File: src/rtl/fetch_pkg.sv
// fetch_pkg: shared types and constants for the instruction fetch controller.
package fetch_pkg;
  typedef enum logic [1:0] {BOOT, ISSUE, WAIT, DROP} fetch_state_t;
  localparam int unsigned INSTR_BYTES = 4;
  localparam logic [31:0] RESET_PC_DEFAULT = 32'h0000_0000;
  function automatic logic [31:0] align_pc(input logic [31:0] pc);
    return {pc[31:2], 2'b00};
  endfunction
endpackage

File: src/rtl/fetch_ctrl_if.sv
// fetch_ctrl_if: PC register, instruction memory, decode and flush signals of the fetch stage.
interface fetch_ctrl_if;
  logic [31:0] pc_cur;
  logic [31:0] pc_next;
  logic        imem_req;
  logic [31:0] imem_addr;
  logic        imem_ack;
  logic [31:0] imem_rdata;
  logic        instr_valid;
  logic [31:0] instr;
  logic [31:0] instr_pc;
  logic        instr_ready;
  logic        redirect_valid;
  logic [31:0] redirect_pc;
  logic        trap_valid;
  logic [31:0] trap_pc;
  modport master (
    input  pc_cur, imem_ack, imem_rdata, instr_ready, redirect_valid, redirect_pc, trap_valid, trap_pc,
    output pc_next, imem_req, imem_addr, instr_valid, instr, instr_pc
  );
  modport slave (
    output pc_cur, imem_ack, imem_rdata, instr_ready, redirect_valid, redirect_pc, trap_valid, trap_pc,
    input  pc_next, imem_req, imem_addr, instr_valid, instr, instr_pc
  );
endinterface

File: src/rtl/fetch_ctrl_instr_buf.sv
// instr_buf: single-entry valid/ready instruction holding register with flush.
module instr_buf (
  input  logic        clk,
  input  logic        rst,
  input  logic        fill_i,
  input  logic        flush_i,
  input  logic        ready_i,
  input  logic [31:0] data_i,
  input  logic [31:0] pc_i,
  output logic        valid_o,
  output logic [31:0] data_o,
  output logic [31:0] pc_o
);
  logic        valid_q, valid_d;
  logic [31:0] data_q, data_d, pc_q, pc_d;
  // a refill in the same cycle as an accept keeps the entry valid
  always_comb begin
    valid_d = flush_i ? 1'b0 : fill_i ? 1'b1 : (valid_q & ready_i) ? 1'b0 : valid_q;
    data_d  = fill_i ? data_i : data_q;
    pc_d    = fill_i ? pc_i : pc_q;
  end
  always_ff @(posedge clk) begin
    if (!rst) begin
      valid_q <= 1'b0;
      data_q  <= '0;
      pc_q    <= '0;
    end else begin
      valid_q <= valid_d;
      data_q  <= data_d;
      pc_q    <= pc_d;
    end
  end
  assign valid_o = valid_q;
  assign data_o  = data_q;
  assign pc_o    = pc_q;
endmodule

File: src/rtl/fetch_ctrl.sv
// fetch_ctrl: next-PC selection and one-outstanding req/ack instruction fetch sequencing.
module fetch_ctrl
  import fetch_pkg::*;
#(
  parameter logic [31:0] RESET_PC = RESET_PC_DEFAULT
) (
  input logic          clk,
  input logic          rst,
  fetch_ctrl_if.master bus
);
  fetch_state_t state_q, state_d;
  logic [31:0]  req_addr_q, req_addr_d, target;
  logic         flush, fill;
  assign flush  = bus.trap_valid | bus.redirect_valid;
  assign target = align_pc(bus.trap_valid ? bus.trap_pc : bus.redirect_pc);
  always_comb begin
    state_d       = state_q;
    req_addr_d    = req_addr_q;
    bus.pc_next   = bus.pc_cur;
    bus.imem_req  = 1'b0;
    bus.imem_addr = req_addr_q;
    fill          = 1'b0;
    case (state_q)
      BOOT: state_d = ISSUE;
      ISSUE: begin
        if (!flush && (!bus.instr_valid || bus.instr_ready)) begin
          bus.imem_req  = 1'b1;
          bus.imem_addr = bus.pc_cur;
          req_addr_d    = bus.pc_cur;
          fill          = bus.imem_ack;
          state_d       = bus.imem_ack ? ISSUE : WAIT;
        end
      end
      WAIT: begin
        bus.imem_req = 1'b1;
        fill         = bus.imem_ack & ~flush;
        state_d      = bus.imem_ack ? ISSUE : flush ? DROP : WAIT;
      end
      DROP: begin
        bus.imem_req = 1'b1;
        state_d      = bus.imem_ack ? ISSUE : DROP;
      end
      default: state_d = BOOT;
    endcase
    // priority: reset over flush over a completed fetch over hold
    if (fill) bus.pc_next = bus.imem_addr + 32'(INSTR_BYTES);
    if (flush) bus.pc_next = target;
    if (!rst) bus.pc_next = RESET_PC;
  end
  always_ff @(posedge clk) begin
    if (!rst) begin
      state_q    <= BOOT;
      req_addr_q <= RESET_PC;
    end else begin
      state_q    <= state_d;
      req_addr_q <= req_addr_d;
    end
  end
  instr_buf u_buf (
    .clk     (clk),
    .rst     (rst),
    .fill_i  (fill),
    .flush_i (flush),
    .ready_i (bus.instr_ready),
    .data_i  (bus.imem_rdata),
    .pc_i    (bus.imem_addr),
    .valid_o (bus.instr_valid),
    .data_o  (bus.instr),
    .pc_o    (bus.instr_pc)
  );
endmodule
File: src/flat_wrapper.sv
// flat-port wrapper written by rule: the top's interface ports become plain ports
module fetch_ctrl_flat import fetch_pkg::*;
#(
  parameter logic [31:0] RESET_PC = RESET_PC_DEFAULT
)
  (clk, rst, bus_pc_cur, bus_imem_ack, bus_imem_rdata, bus_instr_ready, bus_redirect_valid, bus_redirect_pc, bus_trap_valid, bus_trap_pc, bus_pc_next, bus_imem_req, bus_imem_addr, bus_instr_valid, bus_instr, bus_instr_pc);
  fetch_ctrl_if bus_i ();
  input logic clk;
  input logic rst;
  input wire logic [$bits(bus_i.pc_cur)-1:0] bus_pc_cur;
  input wire logic [$bits(bus_i.imem_ack)-1:0] bus_imem_ack;
  input wire logic [$bits(bus_i.imem_rdata)-1:0] bus_imem_rdata;
  input wire logic [$bits(bus_i.instr_ready)-1:0] bus_instr_ready;
  input wire logic [$bits(bus_i.redirect_valid)-1:0] bus_redirect_valid;
  input wire logic [$bits(bus_i.redirect_pc)-1:0] bus_redirect_pc;
  input wire logic [$bits(bus_i.trap_valid)-1:0] bus_trap_valid;
  input wire logic [$bits(bus_i.trap_pc)-1:0] bus_trap_pc;
  output wire logic [$bits(bus_i.pc_next)-1:0] bus_pc_next;
  output wire logic [$bits(bus_i.imem_req)-1:0] bus_imem_req;
  output wire logic [$bits(bus_i.imem_addr)-1:0] bus_imem_addr;
  output wire logic [$bits(bus_i.instr_valid)-1:0] bus_instr_valid;
  output wire logic [$bits(bus_i.instr)-1:0] bus_instr;
  output wire logic [$bits(bus_i.instr_pc)-1:0] bus_instr_pc;
  assign bus_i.pc_cur = bus_pc_cur;
  assign bus_i.imem_ack = bus_imem_ack;
  assign bus_i.imem_rdata = bus_imem_rdata;
  assign bus_i.instr_ready = bus_instr_ready;
  assign bus_i.redirect_valid = bus_redirect_valid;
  assign bus_i.redirect_pc = bus_redirect_pc;
  assign bus_i.trap_valid = bus_trap_valid;
  assign bus_i.trap_pc = bus_trap_pc;
  assign bus_pc_next = bus_i.pc_next;
  assign bus_imem_req = bus_i.imem_req;
  assign bus_imem_addr = bus_i.imem_addr;
  assign bus_instr_valid = bus_i.instr_valid;
  assign bus_instr = bus_i.instr;
  assign bus_instr_pc = bus_i.instr_pc;
  fetch_ctrl #(.RESET_PC(RESET_PC)) u_core (.clk(clk), .rst(rst), .bus(bus_i));
endmodule
File: config.mk
export PLATFORM = ihp-sg13g2
export DESIGN_NAME = fetch_ctrl_flat
export DESIGN_NICKNAME = d
export VERILOG_FILES = /design/src/rtl/fetch_pkg.sv /design/src/rtl/fetch_ctrl_if.sv /design/src/rtl/fetch_ctrl_instr_buf.sv /design/src/rtl/fetch_ctrl.sv /design/src/flat_wrapper.sv
export SDC_FILE = /design/constraint.sdc
export NUM_CORES = 1
export LEC_CHECK = 0
export ABC_AREA = 1
export BUFFER_PORTS_ARGS = -buffer_cell sg13g2_buf_2
export CORE_MARGIN = 25
export CORE_UTILIZATION = 31
export DETAILED_ROUTE_END_ITERATION = 10
export PLACE_DENSITY = 0.6
export SETUP_SLACK_MARGIN = 0.1
export SLEW_MARGIN = 20
export SYNTH_ARGS = -nofsm -noshare
export SYNTH_HDL_FRONTEND = slang
export SYNTH_SLANG_ARGS = --single-unit
export TNS_END_PERCENT = 5
File: constraint.sdc
create_clock -name clk -period 12.9 [get_ports clk]
set_input_delay 2.58 -clock clk [delete_from_list [all_inputs] [get_ports clk]]
set_output_delay 2.58 -clock clk [all_outputs]
set_load 0.01 [all_outputs]
Word level (Yosys, flattened, before mapping)

Cells that the tools add are included.
Widths: inputs -> output; s select.

Register bits after elaboration: 99
Input port bits: 134
Word-level logic and storage cells: 41

$add $sub $neg: 1
Equal/unequal tests: 4
Mux-type cells: 18
Bitwise gates (word level): 5
Reduce and logical (&&, ||, !) cells: 8

Operator list:

| cell                  | count |
|---|---|
| $mux 32               | 6 |
| $add 32x3->32 const B | 1 |
| $mux 2                | 4 |
| $pmux 2 s4            | 1 |
| $mux 1                | 5 |
| $eq 2x2->1 const B    | 2 |
| $pmux 1 s2            | 2 |
| $reduce_or 2->1       | 2 |
| $and 1x1->1           | 2 |
| $eq 2x1->1 const B    | 1 |
| $logic_not 1->1       | 2 |
| $logic_not 2->1       | 1 |
| $ne 2x1->1 const B    | 1 |
| $not 1->1             | 2 |
| $reduce_bool 2->1     | 1 |
| $logic_and 1x1->1     | 1 |
| $logic_or 1x1->1      | 1 |
| $or 1x1->1            | 1 |

Depth between registers and ports, before layout

Depth in word-level cells: 9
Mapped depth: 22

Modules after synthesis

A second synthesis with hierarchy kept.

Cells, all modules: 787
Area total of the unflattened synthesis: 11,597.6 µm²

By module, submodules not included:

| module     | times used | cells an instance | area an instance (µm²) | seq. area each (µm²) |
|---|---|---|---|---|
| instr_buf  | 1          | 284               | 5,993.0                | 3,184.3 |
| fetch_ctrl | 1          | 503               | 5,604.7                | 1,665.6 |

Worst setup path before layout

No wires, ideal clock.

Kind: input-to-output
Start: input bus_trap_valid
End: output bus_pc_next[27]
Arrival: 5.109 ns
Required time: 10.320 ns
Setup slack: 5.211 ns
Cell stages on the path: 20
Buffers on the path: 3
Path through: buf_8 nor2_2 buf_8 nand3_1 buf_8 inv_4 nor2_1 nor2b_1 nand4_1 nor3_2 nand4_1 nor3_2 nand4_1 nor3_2 nand4_1 nor3_2 nand2_2 xnor2_1 o21ai_1 a21oi_1

Word-level cells in the longest chain between the ends: 9
Elaborated cells between the ends (all ways): 14
Those cells by class: 1 x add/sub; 8 x mux; 3 x bitwise; 2 x reduce/logical

RTL lines:

| item                  | RTL line           | RTL |
|---|---|---|
| start, declared       | flat_wrapper.sv:16 | `input wire logic [$bits(bus_i.trap_valid)-1:0] bus_trap_valid;` |
| $or 1x1->1            | fetch_ctrl.sv:14   | `assign flush = bus.trap_valid \| bus.redirect_valid;` |
| $logic_not 1->1       | fetch_ctrl.sv:26   | `if (!flush && (!bus.instr_valid \|\| bus.instr_ready)) begin` |
| $logic_and 1x1->1     | fetch_ctrl.sv:26   |  |
| $mux 32 (2 in series) | n/a                |  |
| net bus_imem_addr[8]  | flat_wrapper.sv:20 | `output wire logic [$bits(bus_i.imem_addr)-1:0] bus_imem_addr;` |
| $add 32x3->32         | fetch_ctrl.sv:46   | `if (fill) bus.pc_next = bus.imem_addr + 32'(INSTR_BYTES);` |
| $mux 32               | fetch_ctrl.sv:46   |  |
| $mux 32               | fetch_ctrl.sv:47   | `if (flush) bus.pc_next = target;` |
| $mux 32               | fetch_ctrl.sv:48   | `if (!rst) bus.pc_next = RESET_PC;` |
| end, declared         | flat_wrapper.sv:18 | `output wire logic [$bits(bus_i.pc_next)-1:0] bus_pc_next;` |

The timed path passes the listed nets, and every way through them passes these cells.

Worst setup path after layout

Start: input bus_trap_valid
End: output bus_pc_next[27]

Word-level cells in the longest chain between the ends: 9
Elaborated cells between the ends (all ways): 14
Those cells by class: 1 x add/sub; 8 x mux; 3 x bitwise; 2 x reduce/logical

RTL lines:

| item                  | RTL line |
|---|---|
| $or 1x1->1            | fetch_ctrl.sv:14 |
| $logic_not 1->1       | fetch_ctrl.sv:26 |
| $logic_and 1x1->1     | fetch_ctrl.sv:26 |
| $mux 32 (2 in series) | n/a |
| $add 32x3->32         | fetch_ctrl.sv:46 |
| $mux 32               | fetch_ctrl.sv:46 |
| $mux 32 (*)           | fetch_ctrl.sv:47 |
| $mux 32 (*)           | fetch_ctrl.sv:48 |

Mark *: on every way between the ends. The rest lies on a longest branch, timed or not.

==> reports/qor_table.md <==
| Step | Item | Reported |
|---|---|---|
| layout | Fin cells | 1133 |
| sta | Rel. slew slack | 86.1% |
| clocking | Num Clock Sinks | 99 |
| logic synthesis | Seq/Total Area, Yosys | 47.5% |
| clocking | Total of cells resized after clock tree synthesis | 0 |
| sta | Pins over their fanout limit | 1 |
| power | Internal power summed over all cells | 653 uW |
| clocking | Bufs on Longest Clock Path | 2 |
| sta | Fmax achieved | 116 MHz |
| sta | Final setup violating endpoints | 0 |
| layout | Design area | 0.0141 sq mm |
| sta | Slew at the pin closest to its max-slew limit | 348 ps |
| grt | Global route overflow | 0 |
| die | Core Footprint | 0.0321 sq mm |
| place | Buffers on Ports | 259 |
| die | Number of top-level pins | 264 |
| detailed routing | ANT nets after route | 0 |
| die | Starting density of the core | 31.8% |
| worst setup path | Critical path start-end classification | primary input to output port |
| place | Worst slack at placement | 4250 ps |
| run status | Violated checks | fanout limit |
| layout | Layout area overhead | 38.5% |
| logic synthesis | Post-Syn Instances | 730 |
| power | Fraction of power spent switching nets | 18.8% |
| layout | Filler cells | 2101 |
| grt | Largest net degree at the start of global routing | 17 |
| power | Maximum VDD drop | 0.00113 V |
| grt | Number of global-route vias before repair | 6057 |
| power | Switching power total | 152 uW |
| logic synthesis | Number of register bits inferred by synthesis | 99 |
| layout | ANT cells | 0 |
| logic synthesis | Synth area leaders | sg13g2_dfrbpq_1 48%, sg13g2_a21oi_1 13%, sg13g2_o21ai_1 9.7% |
| worst setup path | Crit path launch type | primary input |
| sta | Final count of hold timing violations | 0 |
| place | Placement-stage cell area | 0.0133 sq mm |
| sta | Post-route clock period utilization | 67.0% |
| layout | # nets final | 1256 |
| sta | Setup repair after global routing missed its margin | false |
| place | Detailed Place HPWL | 26800 um |
| die | Die Width | 231 um |
| die | Placement row count | 47 |
| detailed routing | Post-detailed-route wirelength per cell | 27.7 um |
| sta | Total count of max-transition violations in the final report | 0 |
| die | Die height | 231 um |
| clocking | Later-pin clock latency in the skew report | 300 ps |
| detailed routing | First-iteration detailed-routing DRC count | 299 |
| detailed routing | Number of vias per cell | 5.20 |
| run status | Result of the run | complete, but fails checks |
| power | Reg power frac | 53.6% |
| logic synthesis | Area fraction of the dominant cell type after synthesis | 47.5% |
| power | Power Dens Cells | 57.0 mW/mm^2 |
| sta | Post-Route Setup TNS | 0 ps |
| layout | Layout cell share with drive strength beyond 1 | 26.0% |
| worst setup path | Biggest fanout along the worst timing path | 8 |
| clocking | Root Buffer | sg13g2_buf_8 |
| detailed routing | Remaining design rule violation count | 0 |
| detailed routing | Number of vias after detailed routing | 5891 |
| place | Number of placed cells counting well taps | 1103 |
| clocking | CTS Hold Bufs | 0 |
| grt | Wire length of the first global-routing pass | 45500 um |
| worst setup path | Worst endpoint data arrival time | 6060 ps |
| power | Static leakage power | 1.18 uW |
| grt | Antenna violations before repair | 0 |
| detailed routing | Number of optimization iterations in the first detailed-route pass | 4 |
| logic synthesis | Library cell occupying the most area in the post-synthesis netlist | sg13g2_dfrbpq_1 |
| logic synthesis | Distinct cell type count after synthesis | 27 |
| worst hold path | Class of the tightest hold or removal check | flop to flop |
| grt | Combined global-route utilization of all metal layers | 7.66% |
| job | Max_cap viols | 0 |
| sta | Tmin final | 8640 ps |
| logic synthesis | Synthesized cell area | 0.0102 sq mm |
| clocking | Total clock buffers created by CTS | 17 |
| clocking | TritonCTS clock tree | built |
| sta | Clock skew | 2.40 ps |
| clocking | CTS HTree Levels | 4 |
| worst setup path | Worst endpoint required time | 10320 ps |
| place | Final RePlAce weighted congestion | 0.576 |
| worst setup path | Worst setup EP type | output port |
| logic synthesis | Total of warnings raised by yosys | 1 |
| die | Die Area | 0.0536 sq mm |
| power | Portion of total power attributed to combinational logic | 10.9% |
| power | Clock network fraction of total power | 35.5% |
| clocking | Clock-pin transition on the worst setup and hold timing paths | 30 ps |
| sta | Worst setup margin | 4260 ps |
| layout | Final core utilization | 44.0% |
| detailed routing | Final wirelength | 31400 um |
| die | Inserted tap cell count | 0 |
| logic synthesis | Post-synthesis area per instance | 14.0 sq um |
| logic synthesis | Flip-flop cell with the highest count after synthesis | sg13g2_dfrbpq_1 |
| clocking | Number of post-CTS setup repair buffers | 0 |
-- critical path, stage by stage --
cell and delay (ps):
sg13g2_buf_2 100, sg13g2_nor2_2 90, sg13g2_buf_1 170, sg13g2_buf_1 190
sg13g2_nand3_1 110, sg13g2_nand2_1 90, sg13g2_nand2_2 110, sg13g2_nor3_2 110
sg13g2_nand4_1 250, sg13g2_nor3_2 180, sg13g2_nand4_1 230, sg13g2_nor3_2 210
sg13g2_nand4_1 290, sg13g2_nor3_2 230, sg13g2_nand4_1 260, sg13g2_nor3_2 320
sg13g2_nand2_2 110, sg13g2_xnor2_1 120, sg13g2_o21ai_1 130, sg13g2_a21oi_1 100
sg13g2_buf_2 100
-- placed cells by master (no fill, tap or decap) --
master / instances
sg13g2_a21oi_1: 146
sg13g2_nor3_1: 2
sg13g2_nor4_1: 1
sg13g2_nand2_1: 36
sg13g2_nor2b_1: 14
sg13g2_buf_1: 72
sg13g2_inv_1: 121
sg13g2_nand3b_1: 1
sg13g2_a221oi_1: 7
sg13g2_o21ai_1: 109
sg13g2_mux2_1: 3
sg13g2_and2_1: 5
sg13g2_nor2_1: 52
sg13g2_tiehi: 99
sg13g2_buf_2: 259
sg13g2_inv_4: 1
sg13g2_nor2_2: 4
sg13g2_nand2b_1: 20
sg13g2_xnor2_1: 9
sg13g2_a22oi_1: 19
sg13g2_buf_16: 16
sg13g2_buf_8: 1
sg13g2_nand2_2: 4
sg13g2_nand4_1: 6
sg13g2_inv_2: 3
sg13g2_a21oi_2: 2
sg13g2_nand3_1: 17
sg13g2_dfrbpq_1: 99
sg13g2_nor3_2: 5
-- through the flow --
step	total power [uW]	hold WS [ps]
finish	806	285
global route	835	309
CTS	813	288
detailed placement	524	278
global placement	523	274
floorplan	480	291
-- synth_stat cells (2+ instances only) --
cell and count:
sg13g2_nand2_2 4, sg13g2_nand2_1 36, sg13g2_buf_8 4, sg13g2_o21ai_1 109
sg13g2_a21oi_1 146, sg13g2_nor2_1 52, sg13g2_and2_1 5, sg13g2_a221oi_1 7
sg13g2_xnor2_1 9, sg13g2_nor3_2 5, sg13g2_a22oi_1 19, sg13g2_nor3_1 2
sg13g2_nand3_1 17, sg13g2_inv_1 108, sg13g2_nor2_2 4, sg13g2_nand4_1 6
sg13g2_inv_2 3, sg13g2_buf_1 52, sg13g2_nor2b_1 14, sg13g2_a21oi_2 2
sg13g2_mux2_1 3, sg13g2_dfrbpq_1 99, sg13g2_nand2b_1 20
-- kinds of logic (layout without fill, tap and decap cells) --
group / count (synthesis) / after routing / synth area share [%]
mux: 3 / 3 / 0.533
compound gates: 283 / 283 / 26.0
flops: 99 / 99 / 47.5
other cells: 1 / 99 / 0.0711
simple gates: 167 / 167 / 13.9
xor+xnor: 9 / 9 / 1.28
buf+inv: 168 / 473 / 10.7
-- metal layers --
layer | GRT usage [%] | wire length [um] | vias to the layer above
Metal2 | 17.9 | 15800 | 2622
Metal3 | 13.1 | 15000 | 69
Metal4 | 0.120 | 653 | 0
Metal1 | - | - | 3200
Metal5 | 0 | 0 | -
-- power groups by stage --
stage               sequential, uW  clock [uW]  combinational, uW
global placement               436           0               87.9
finish                         432         286               87.9
floorplan                      437           0               43.6
CTS                            432         292               88.7
global route                   432         304               98.4
detailed placement             436           0               88.3
-- layout make-up --
class                      count  area [sq um]  area share [%]
clock buffer                  17           749            5.30
clock inverter                13          70.8           0.500
inverter                     112           621            4.39
multi-input combinational    462          4260            30.1
sequential                    99          4850            34.3
tie                           99           719            5.08
timing repair buffer         331          2870            20.3
-- final timing paths --
| path | start | end | slack [ps] | cells past startpoint |
|---|---|---|---|---|
| worst max-delay path | bus_trap_valid | bus_pc_next[27] | 4260 | 21 |
| worst max register to register | u_core.state_q[1] | u_core.u_buf.data_o[5] | 10380 | 14 |
| worst min-delay path | u_core.u_buf.pc_o[31] | u_core.u_buf.pc_o[31] | 280 | 2 |
| worst min register to register | u_core.u_buf.pc_o[31] | u_core.u_buf.pc_o[31] | 280 | 2 |
-- state kept, by name, summed over array words and instances, names as in the netlist --
register,count
u_core.u_buf.data_o,32
u_core.req_addr_q,32
u_core.u_buf.pc_o,32
u_core.state_q,2
u_core.u_buf.valid_o,1
Power figures use the tool's default switching activity.
